`src/rtl/uart_rx_if.sv`:
```
// uart_rx_if: bundles the UART receive line and the consumer-side byte handshake.
//   master : drives the serial line and rx_ack (board pin plus consumer)
//   slave  : the receiver; returns rx_data/rx_valid and the status flags
interface uart_rx_if;
    logic       uart_rx_line;   // async serial line, idles high
    logic       rx_ack;         // consumer has taken rx_data
    logic [7:0] rx_data;        // last good byte
    logic       rx_valid;       // rx_data holds an unacknowledged byte
    logic       busy;           // frame in progress (not IDLE)
    logic       frame_err;      // one-cycle pulse: stop bit sampled 0
    logic       overrun;        // sticky: unacknowledged byte overwritten

    modport master (
        output uart_rx_line, rx_ack,
        input  rx_data, rx_valid, busy, frame_err, overrun
    );
    modport slave (
        input  uart_rx_line, rx_ack,
        output rx_data, rx_valid, busy, frame_err, overrun
    );
endinterface

```
`src/rtl/uart_rx.sv`:
```
// uart_rx: 8N1 serial receiver.
// Synchronises the line, validates the start bit at its centre, samples
// 8 data bits (LSB first) and the stop bit at bit centres, and presents
// each good byte on a registered valid/ack handshake.
// Ports:
//   clk  : system clock, rising edge
//   RST  : asynchronous active-high reset
//   bus  : uart_rx_if.slave (line, ack in; data, valid, busy, frame_err,
//          overrun out; all outputs registered)
module uart_rx #(
    parameter int CLKS_PER_BIT = 434    // must be >= 4, matches transmitter
) (
    input  logic      clk,
    input  logic      RST,
    uart_rx_if.slave  bus
);
    localparam int            HALF = CLKS_PER_BIT / 2;
    localparam int            CW   = $clog2(CLKS_PER_BIT);
    localparam logic [CW-1:0] LAST = CW'(CLKS_PER_BIT - 1);
    localparam logic [CW-1:0] MID  = CW'(HALF - 1);

    typedef enum logic [2:0] {S_IDLE, S_START, S_DATA, S_STOP, S_BREAK} state_t;

    state_t        r_state, w_state_nxt;
    logic          r_sync1, r_sync2;
    logic          w_rx_s;
    logic [CW-1:0] r_cnt, w_cnt_nxt;
    logic [2:0]    r_bit_idx, w_bit_idx_nxt;
    logic [7:0]    r_shreg, w_shreg_nxt;
    logic          w_load, w_ferr;

    logic [7:0]    r_rx_data;
    logic          r_rx_valid, r_busy, r_frame_err, r_overrun;

    assign w_rx_s = r_sync2;

    // Next-state / datapath decode
    always_comb begin
        w_state_nxt   = r_state;
        w_cnt_nxt     = r_cnt;
        w_bit_idx_nxt = r_bit_idx;
        w_shreg_nxt   = r_shreg;
        w_load        = 1'b0;
        w_ferr        = 1'b0;
        case (r_state)
            S_IDLE: begin
                if (!w_rx_s) begin
                    w_state_nxt = S_START;
                    w_cnt_nxt   = '0;
                end
            end
            S_START: begin
                // Recheck at mid start bit; a high line here was a glitch.
                if (r_cnt == MID) begin
                    w_cnt_nxt     = '0;
                    w_bit_idx_nxt = '0;
                    w_state_nxt   = w_rx_s ? S_IDLE : S_DATA;
                end else begin
                    w_cnt_nxt = r_cnt + 1'b1;
                end
            end
            S_DATA: begin
                if (r_cnt == LAST) begin
                    w_cnt_nxt              = '0;
                    w_shreg_nxt[r_bit_idx] = w_rx_s;
                    w_bit_idx_nxt          = r_bit_idx + 1'b1;
                    if (r_bit_idx == 3'd7)
                        w_state_nxt = S_STOP;
                end else begin
                    w_cnt_nxt = r_cnt + 1'b1;
                end
            end
            S_STOP: begin
                // Leave at mid stop bit so a back-to-back start edge is caught.
                if (r_cnt == LAST) begin
                    w_cnt_nxt = '0;
                    if (w_rx_s) begin
                        w_load      = 1'b1;
                        w_state_nxt = S_IDLE;
                    end else begin
                        w_ferr      = 1'b1;
                        w_state_nxt = S_BREAK;
                    end
                end else begin
                    w_cnt_nxt = r_cnt + 1'b1;
                end
            end
            S_BREAK: begin
                // Wait for the line to return high; a held-low line is not a start.
                if (w_rx_s)
                    w_state_nxt = S_IDLE;
            end
            default: w_state_nxt = S_IDLE;
        endcase
    end

    always_ff @(posedge clk or posedge RST) begin
        if (RST) begin
            r_sync1     <= 1'b1;
            r_sync2     <= 1'b1;
            r_state     <= S_IDLE;
            r_cnt       <= '0;
            r_bit_idx   <= '0;
            r_shreg     <= '0;
            r_rx_data   <= '0;
            r_rx_valid  <= 1'b0;
            r_busy      <= 1'b0;
            r_frame_err <= 1'b0;
            r_overrun   <= 1'b0;
        end else begin
            r_sync1     <= bus.uart_rx_line;
            r_sync2     <= r_sync1;
            r_state     <= w_state_nxt;
            r_cnt       <= w_cnt_nxt;
            r_bit_idx   <= w_bit_idx_nxt;
            r_shreg     <= w_shreg_nxt;
            r_busy      <= (w_state_nxt != S_IDLE);
            r_frame_err <= w_ferr;
            if (w_load)
                r_rx_data <= r_shreg;
            // A load wins over an ack in the same cycle.
            r_rx_valid  <= w_load | (r_rx_valid & ~bus.rx_ack);
            r_overrun   <= (w_load & r_rx_valid & ~bus.rx_ack) |
                           (r_overrun & ~bus.rx_ack);
        end
    end

    assign bus.rx_data   = r_rx_data;
    assign bus.rx_valid  = r_rx_valid;
    assign bus.busy      = r_busy;
    assign bus.frame_err = r_frame_err;
    assign bus.overrun   = r_overrun;
endmodule
```
`src/flat_wrapper.sv`:
```
// flat-port wrapper written by rule: the top's interface ports become plain ports
module uart_rx_flat 
#(
    parameter int CLKS_PER_BIT = 434                                        
)
  (clk, RST, bus_uart_rx_line, bus_rx_ack, bus_rx_data, bus_rx_valid, bus_busy, bus_frame_err, bus_overrun);
  uart_rx_if bus_i ();
  input  logic clk;
  input  logic RST;
  input wire logic [$bits(bus_i.uart_rx_line)-1:0] bus_uart_rx_line;
  input wire logic [$bits(bus_i.rx_ack)-1:0] bus_rx_ack;
  output wire logic [$bits(bus_i.rx_data)-1:0] bus_rx_data;
  output wire logic [$bits(bus_i.rx_valid)-1:0] bus_rx_valid;
  output wire logic [$bits(bus_i.busy)-1:0] bus_busy;
  output wire logic [$bits(bus_i.frame_err)-1:0] bus_frame_err;
  output wire logic [$bits(bus_i.overrun)-1:0] bus_overrun;
  assign bus_i.uart_rx_line = bus_uart_rx_line;
  assign bus_i.rx_ack = bus_rx_ack;
  assign bus_rx_data = bus_i.rx_data;
  assign bus_rx_valid = bus_i.rx_valid;
  assign bus_busy = bus_i.busy;
  assign bus_frame_err = bus_i.frame_err;
  assign bus_overrun = bus_i.overrun;
  uart_rx #(.CLKS_PER_BIT(CLKS_PER_BIT)) u_core (.clk(clk), .RST(RST), .bus(bus_i));
endmodule
```
`config.mk`:
```
export PLATFORM = ihp-sg13g2
export DESIGN_NAME = uart_rx_flat
export DESIGN_NICKNAME = d
export VERILOG_FILES = /design/src/rtl/uart_rx_if.sv /design/src/rtl/uart_rx.sv /design/src/flat_wrapper.sv
export SDC_FILE = /design/constraint.sdc
export NUM_CORES = 1
export LEC_CHECK = 0
export BUFFER_PORTS_ARGS = -buffer_cell sg13g2_buf_2
export CORE_ASPECT_RATIO = 0.6
export CORE_MARGIN = 20
export CORE_UTILIZATION = 40
export DETAILED_ROUTE_END_ITERATION = 6
export GPL_TIMING_DRIVEN = 0
export PLACE_DENSITY = 0.57
export SYNTH_ARGS = -nofsm -noshare
export SYNTH_HDL_FRONTEND = slang
export SYNTH_SLANG_ARGS = --single-unit
```
`constraint.sdc`:
```
create_clock -name clk -period 1.5 [get_ports clk]
set_input_delay 0.225 -clock clk [delete_from_list [all_inputs] [get_ports clk]]
set_output_delay 0.225 -clock clk [all_outputs]
set_load 0.1 [all_outputs]
```
==> run metrics, run 1 <==
worst clock skew 5.39 ps; vias post-DR 1329; area of placed instances 3390 um2; Metal3 GRT Util 8.47%; Commonest cells post-synth dfrbpq_1, mux2_1, nor2_1; CTS Buf Count 9; Cell Area, Synth 3180 um2; count of buffers from port buffering 15; dpl ws -13.9 ps; max-fanout violation count 0; Clock power frac 21.1%; tap cells 0; htree depth 3; Worst Path Arrival 1520 ps; Internal 1760 uW; Slowest-stage cell, CP buf_1; register-to-register setup slack 90 ps; Slew @ Worst Pin 287 ps; # hold bufs at CTS 0; final core occ 48.1%; Placed Instances 193; Core Region 7370 um2; clock slew at reported path FFs 40 ps; antenna viol nets, final 0; die area 16900 um2; DR iter-0 viols 102; Max Freq 708 MHz; Slew headroom 88.6%; Cell Pwr Density 602 nW/um2; sequential area share after synthesis 57.0%; via count of the first global-routing pass 1449; Initial Util 43.1%; count leader, synth dfrbpq_1; hold crit path type in2reg; RR Endpoint u_core.bus.overrun; Worst-Skew Late Latency 230 ps; Synth Register Bits 37; Most used DFF post-synth dfrbpq_1; Synth area leaders dfrbpq_1, mux2_1, nor2_1; Max Cap Viol 0; TritonCTS Sinks 37; Required @ worst endpoint 1610 ps; kind of critical path reg2reg; share of the synthesized area in the top cell type 57.0%; largest family of logic cells by synthesized area simple AND/OR/NAND/NOR gates; Total Routing Usage GR 4.50%; CP Max Fanout 8; share of post-route cells with drive strength above 1 14.6%; gpl congestion 0.474; DRC 0; PnR worst setup slack 87.3 ps; simple-gate share of the synthesized area 21.3%; syn_nets 171; DR WL/cell 25.2 um; status finished, final reports clean; final WL 5190 um; P_leak 0.255 uW; finished layout cell area 3550 um2; XOR/XNOR Fraction of Synth Area 4.11%; critical path capture point type flop; register share of total power 70.8%; grt total ovfl 0; Final Max Slew Viols 0; post-synthesis compound-gate area fraction 4.17%; synth-to-layout area growth 11.6%; launch point of the worst path u_core.r_state[2]; Comb power frac 8.2%; peak supply drop 3480 uV; IO Pins 16; num rows 17; unrepaired setup endpoints after global routing no; post-cts resize count 0; R2R cell count 9; Final Hold Violating Endpoints 0; Distinct cells, synth 28; CTS tree done; final cycle utilization of the critical path 94.2%; Nets 209; first-pass GRT wire length 8450 um; Die Ht 109 um; largest net degree at the start of global routing 9; Final setup viols 0; wire length on Metal2 2260 um; Metal2 Track Usage GR 9.61%; worst path cell trace buf_2 -> buf_1 -> nor2b_1 -> nand2_1 -> or4_1 -> buf_4 -> buf_1 -> o21ai_1 -> nor2b_1; post-layout minimum cycle time 1410 ps; clock tree buffer depth 2; Most Crowded Layer GR Metal2; multiplexer area fraction after synthesis 9.70%; net switching fraction of the power 17.8%; Ys Warns 1; syn_area_per_cell 19.0 um2; reg2reg start u_core.r_state[2]; DR WL Metal4 170 um; Metal4 Usage GRT 0%; antenna cells 0; final std cells w/o fill 206; vias per cell 6.45; initial antenna violation count 0; Startpoint Class flop; Synth area leader dfrbpq_1; Sw Pwr 381 uW; CTS root buf buf_4; Metal3 WL 2750 um; Critical Path Sink u_core.bus.overrun; worst stage delay on the critical path 190 ps; First-pass DRT Iterations 4; WHS 100 ps; Die X 155 um; Syn Inst Count 167; placed wire-length estimate 3890 um
[stage by stage]
stage / TNS [ps] / power, uW
after floorplan: 0 / 1650
after global placement: 0 / 1690
after detailed placement: -13.9 / 1700
after CTS: 0 / 2160
after global routing: 0 / 2230
final: 0 / 2140
[power by group through the flow]
stage	sequential (uW)	combinational, uW	clock [uW]
3_3_place_gp	1530	165	0
3_5_place_dp	1530	173	0
5_1_grt	1520	200	504
6_report	1510	175	450
4_1_cts	1510	173	469
2_1_floorplan	1510	141	0
[layer usage]
| metal | share of wire (%) | up-vias |
|---|---|---|
| Metal4 | 3.3 | 2 |
| Metal3 | 53 | 27 |
| Metal5 | 0.25 | - |
| Metal2 | 43 | 623 |
| Metal1 | - | 677 |
[placed cells by master, fill, tap and decap left out, types with 3 or more instances in the layout]
cell      instances
a21oi_1           5
and2_1            3
buf_1            15
buf_2            16
buf_4            10
dfrbpq_1         37
inv_1            16
mux2_1           17
nand2_1          10
nand2b_1          3
nand3_1           9
nand4_1           3
nor2_1           17
nor2b_1           3
nor3_1            8
nor4_1            3
o21ai_1           5
or2_1             3
xnor2_1           6
xor2_1            3
[worst max-delay path: cells and delay by family, from the launching register on]
kind | cells | cell delay [ps]
simple gates | 4 | 500
compound gates | 1 | 120
buf+inv | 4 | 500
flops | 1 | 170
[registers in the layout, indices dropped and copies added (netlist names), 3 cells and up]
signal	flops
u_core.r_cnt	9
u_core.bus.rx_data	8
u_core.r_shreg	8
u_core.r_bit_idx	3
u_core.r_state	3
[area by class of cell]
type,count,area [um2]
Inverter,13,70.8
Sequential cell,37,1810
Clock inverter,3,16.3
Clock buffer,9,131
Fill cell,425,3820
Multi-Input combinational cell,112,1250
Buffer,5,45.4
Timing Repair Buffer,27,223
[worst min path at each step]
stage | startpoint | endpoint | slack, ps | depth (start not counted)
after global placement | u_core.r_sync1 | u_core.r_sync2 | 180 | 0
after floorplan | u_core.r_sync1 | u_core.r_sync2 | 180 | 0
final | bus_uart_rx_line | u_core.r_sync1 | 100 | 2
after CTS | bus_uart_rx_line | u_core.r_sync1 | 90 | 2
after detailed placement | u_core.r_sync1 | u_core.r_sync2 | 190 | 0
after global routing | bus_uart_rx_line | u_core.r_sync1 | 80 | 2
[repair_timing]
action / CTS / global route
endpoints found under the setup margin: 1 / 0
setup buffers: 1 / 0
hold endpoints to repair: 0 / 0
[logic make-up after synthesis]
kind of cell    after synthesis
compound gates               13
buf+inv                      18
xor+xnor                      9
flops                        37
simple gates                 73
mux                          17
Note: power is estimated with default switching activity, not from simulation.
==> run 2, diff against run 1 <==
--- a/config.mk
+++ b/config.mk
@@ -7,7 +7,7 @@
 export LEC_CHECK = 0
 export BUFFER_PORTS_ARGS = -buffer_cell sg13g2_buf_2
 export CORE_ASPECT_RATIO = 0.6
-export CORE_MARGIN = 20
+export CORE_MARGIN = 25
 export CORE_UTILIZATION = 40
 export DETAILED_ROUTE_END_ITERATION = 6
 export GPL_TIMING_DRIVEN = 0
==> run 2 against run 1 <==
  * Sequential cell count is the same
  * Final cell count is the same
  * Critical path type unchanged
  * Clock skew shrank 1.8 ps
  * Fmax grew 4.4%
  * Wire length grew 3.6%
  * Core utilization grew 0.23 points
  * Largest power group unchanged
  * Final area is essentially flat
  * Sequential power is essentially flat
  * Register-to-register slack gained 60 ps
  * Worst setup slack gained 59 ps
  * Non-clock buffer count is the same
==> run metrics, run 2 (synthesis gave the netlist of run 1 again) <==
Startpoint Class flop (unchanged); grt total ovfl 0 (unchanged); worst hold path cell count 2 (unchanged); Initial Util 43.3% (was 43.1%); setup_tns 0 ps (unchanged); Comb power frac 8.1% (was 8.2%); Clock power frac 20.9% (was 21.1%); max-fanout violation count 0 (unchanged); Core Region 7340 um2 (was 7370 um2); count of buffers from port buffering 15 (unchanged); Biggest register u_core.r_cnt (unchanged); clock tree buffer depth 2 (unchanged); TritonCTS Sinks 37 (unchanged); Total Routing Usage GR 4.07% (was 4.50%); synth-to-layout area growth 11.7% (was 11.6%); Slew headroom 87.6% (was 88.6%); First-pass DRT Iterations 4 (unchanged); commonest cells after routing, fill and taps aside dfrbpq_1, nor2_1, buf_2, mux2_1, inv_1 (was dfrbpq_1, nor2_1, mux2_1); kind of critical path reg2reg (unchanged); net switching fraction of the power 18.0% (was 17.8%); worst clock skew 3.62 ps (was 5.39 ps); DRC 0 (unchanged); tap cells 0 (unchanged); Final Max Slew Viols 0 (unchanged); CTS tree done (unchanged); initial antenna violation count 0 (unchanged); final cycle utilization of the critical path 90.2% (was 94.2%); IO Pins 16 (unchanged); vias per cell 6.32 (was 6.45); Internal 1760 uW (about the same); Max Freq 739 MHz (was 708 MHz); PnR worst setup slack 147 ps (was 87.3 ps); post-layout minimum cycle time 1350 ps (was 1410 ps); clock slew at reported path FFs 40 ps (about the same); CTS root buf buf_4 (unchanged); critical path capture point type flop (unchanged); hold wc startpoint bus_uart_rx_line (unchanged); launch point of the worst path u_core.r_cnt[4] (was u_core.r_state[2]); Fillers 426 (was 425); top sig layer Metal4 (was Metal5); antenna cells 0 (unchanged); R2R cell count 6 (was 9); Cell Pwr Density 603 nW/um2 (was 602 nW/um2); commonest non-fill, non-tap cell in the layout dfrbpq_1 (unchanged); num rows 17 (unchanged); status finished, final reports clean (unchanged); largest net degree at the start of global routing 9 (unchanged); placed wire-length estimate 4170 um (was 3890 um); unrepaired setup endpoints after global routing no (unchanged); antenna viol nets, final 0 (unchanged); peak supply drop 4800 uV (was 3480 uV); Die X 165 um (was 155 um); Slowest-stage cell, CP dfrbpq_1 (was buf_1); CP Max Fanout 5 (was 8); Final setup viols 0 (unchanged); final WL 5380 um (was 5190 um); Largest register FFs 9 (unchanged); P_leak 0.252 uW (was 0.255 uW); Metal3 WL 2790 um (was 2750 um); die area 19700 um2 (was 16900 um2); via count of the first global-routing pass 1367 (was 1449); dpl ws -31.7 ps (was -13.9 ps); finished layout cell area 3550 um2 (about the same); Worst Path Arrival 1470 ps (was 1520 ps); first-pass GRT wire length 8600 um (was 8450 um); gpl congestion 0.463 (was 0.474); hold crit path type in2reg (unchanged); DR iter-0 viols 115 (was 102); DR WL/cell 26.1 um (was 25.2 um); register share of total power 70.9% (was 70.8%); Slew @ Worst Pin 311 ps (was 287 ps); Die Ht 119 um (was 109 um); Nets 209 (unchanged); Required @ worst endpoint 1610 ps (about the same); htree depth 3 (unchanged); CTS Buf Count 9 (unchanged); DR WL Metal4 97 um (was 170 um); share of post-route cells with drive strength above 1 15.0% (was 14.6%); Max Cap Viol 0 (unchanged); Worst-Skew Late Latency 230 ps (about the same); reg2reg start u_core.r_cnt[4] (was u_core.r_state[2]); worst path cell trace nor2b_2 -> nand4_1 -> buf_1 -> nor3_2 -> nand3_1 -> mux2_1 (was buf_2 -> buf_1 -> nor2b_1 -> nand2_1 -> or4_1 -> buf_4 -> buf_1 -> o21ai_1 -> nor2b_1); area of placed instances 3390 um2 (unchanged); vias post-DR 1301 (was 1329); Sw Pwr 385 uW (was 381 uW); worst stage delay on the critical path 210 ps (was 190 ps); wire length on Metal2 2490 um (was 2260 um); Final Hold Violating Endpoints 0 (unchanged)
==> run 2: changes by cell type in the layout (fill, tap and decap cells not counted) <==
cell / before / now
buf_1: 15 / 14
buf_2: 16 / 17
==> run 2: worst paths after layout <==
kind | to | slack (ps)
max | u_core.r_shreg[5] | 150
min in group asynchronous | u_core.r_cnt[8] | 480
min reg2reg | u_core.r_sync2 | 200
min | u_core.r_sync1 | 100
max in group asynchronous | u_core.r_shreg[5] | 730
max reg2reg | u_core.r_shreg[5] | 150
==> run 2: cell type report <==
class	instances	area, um2	area share (%)
timing repair buffer	27	225	6.34
sequential	37	1810	51.0
buffer	5	45.4	1.28
multi-input combinational	112	1250	35.2
clock buffer	9	131	3.68
inverter	13	70.8	1.99
clock inverter	3	16.3	0.460
==> run 2: stage by stage <==
| stage | utilization (%) | hold WS [ps] | total power, uW | std cells |
|---|---|---|---|---|
| floorplan | - | 184 | 1650 | 167 |
| global placement | 45.2 | 185 | 1690 | 182 |
| detailed placement | 46.2 | 186 | 1710 | 193 |
| CTS | 48.3 | 94.1 | 2150 | 206 |
| global route | 48.4 | 76.8 | 2230 | 206 |
| finish | 48.4 | 100 | 2140 | 206 |
==> run 2: repair_timing <==
| item | CTS | global route |
|---|---|---|
| endpoints found under the setup margin | 3 | 1 |
| gates resized for setup | 0 | 1 |
| setup buffers | 1 | 0 |
| hold buffers | 0 | 0 |
| pin swaps | 1 | 0 |
==> run 2: worst max-delay path, delay by kind of cell, from the launching register on <==
family / cells / cell delay, ps
AND/OR/NAND/NOR: 4 / 700
multiplexers: 1 / 160
buffers and inverters: 1 / 160
flip-flops: 1 / 210
==> run 2: power groups by stage <==
stage	clock (uW)	sequential (uW)	combinational [uW]
after floorplan	0	1510	141
after global placement	0	1530	163
after detailed placement	0	1530	175
after CTS	461	1520	175
after global routing	503	1530	198
final	448	1520	174
==> run 2: layer usage <==
metal | global-route usage [%] | vias to the layer above
Metal4 | 0 | 0
Metal3 | 7.50 | 16
Metal2 | 8.89 | 606
Metal5 | 0 | -
Metal1 | - | 679
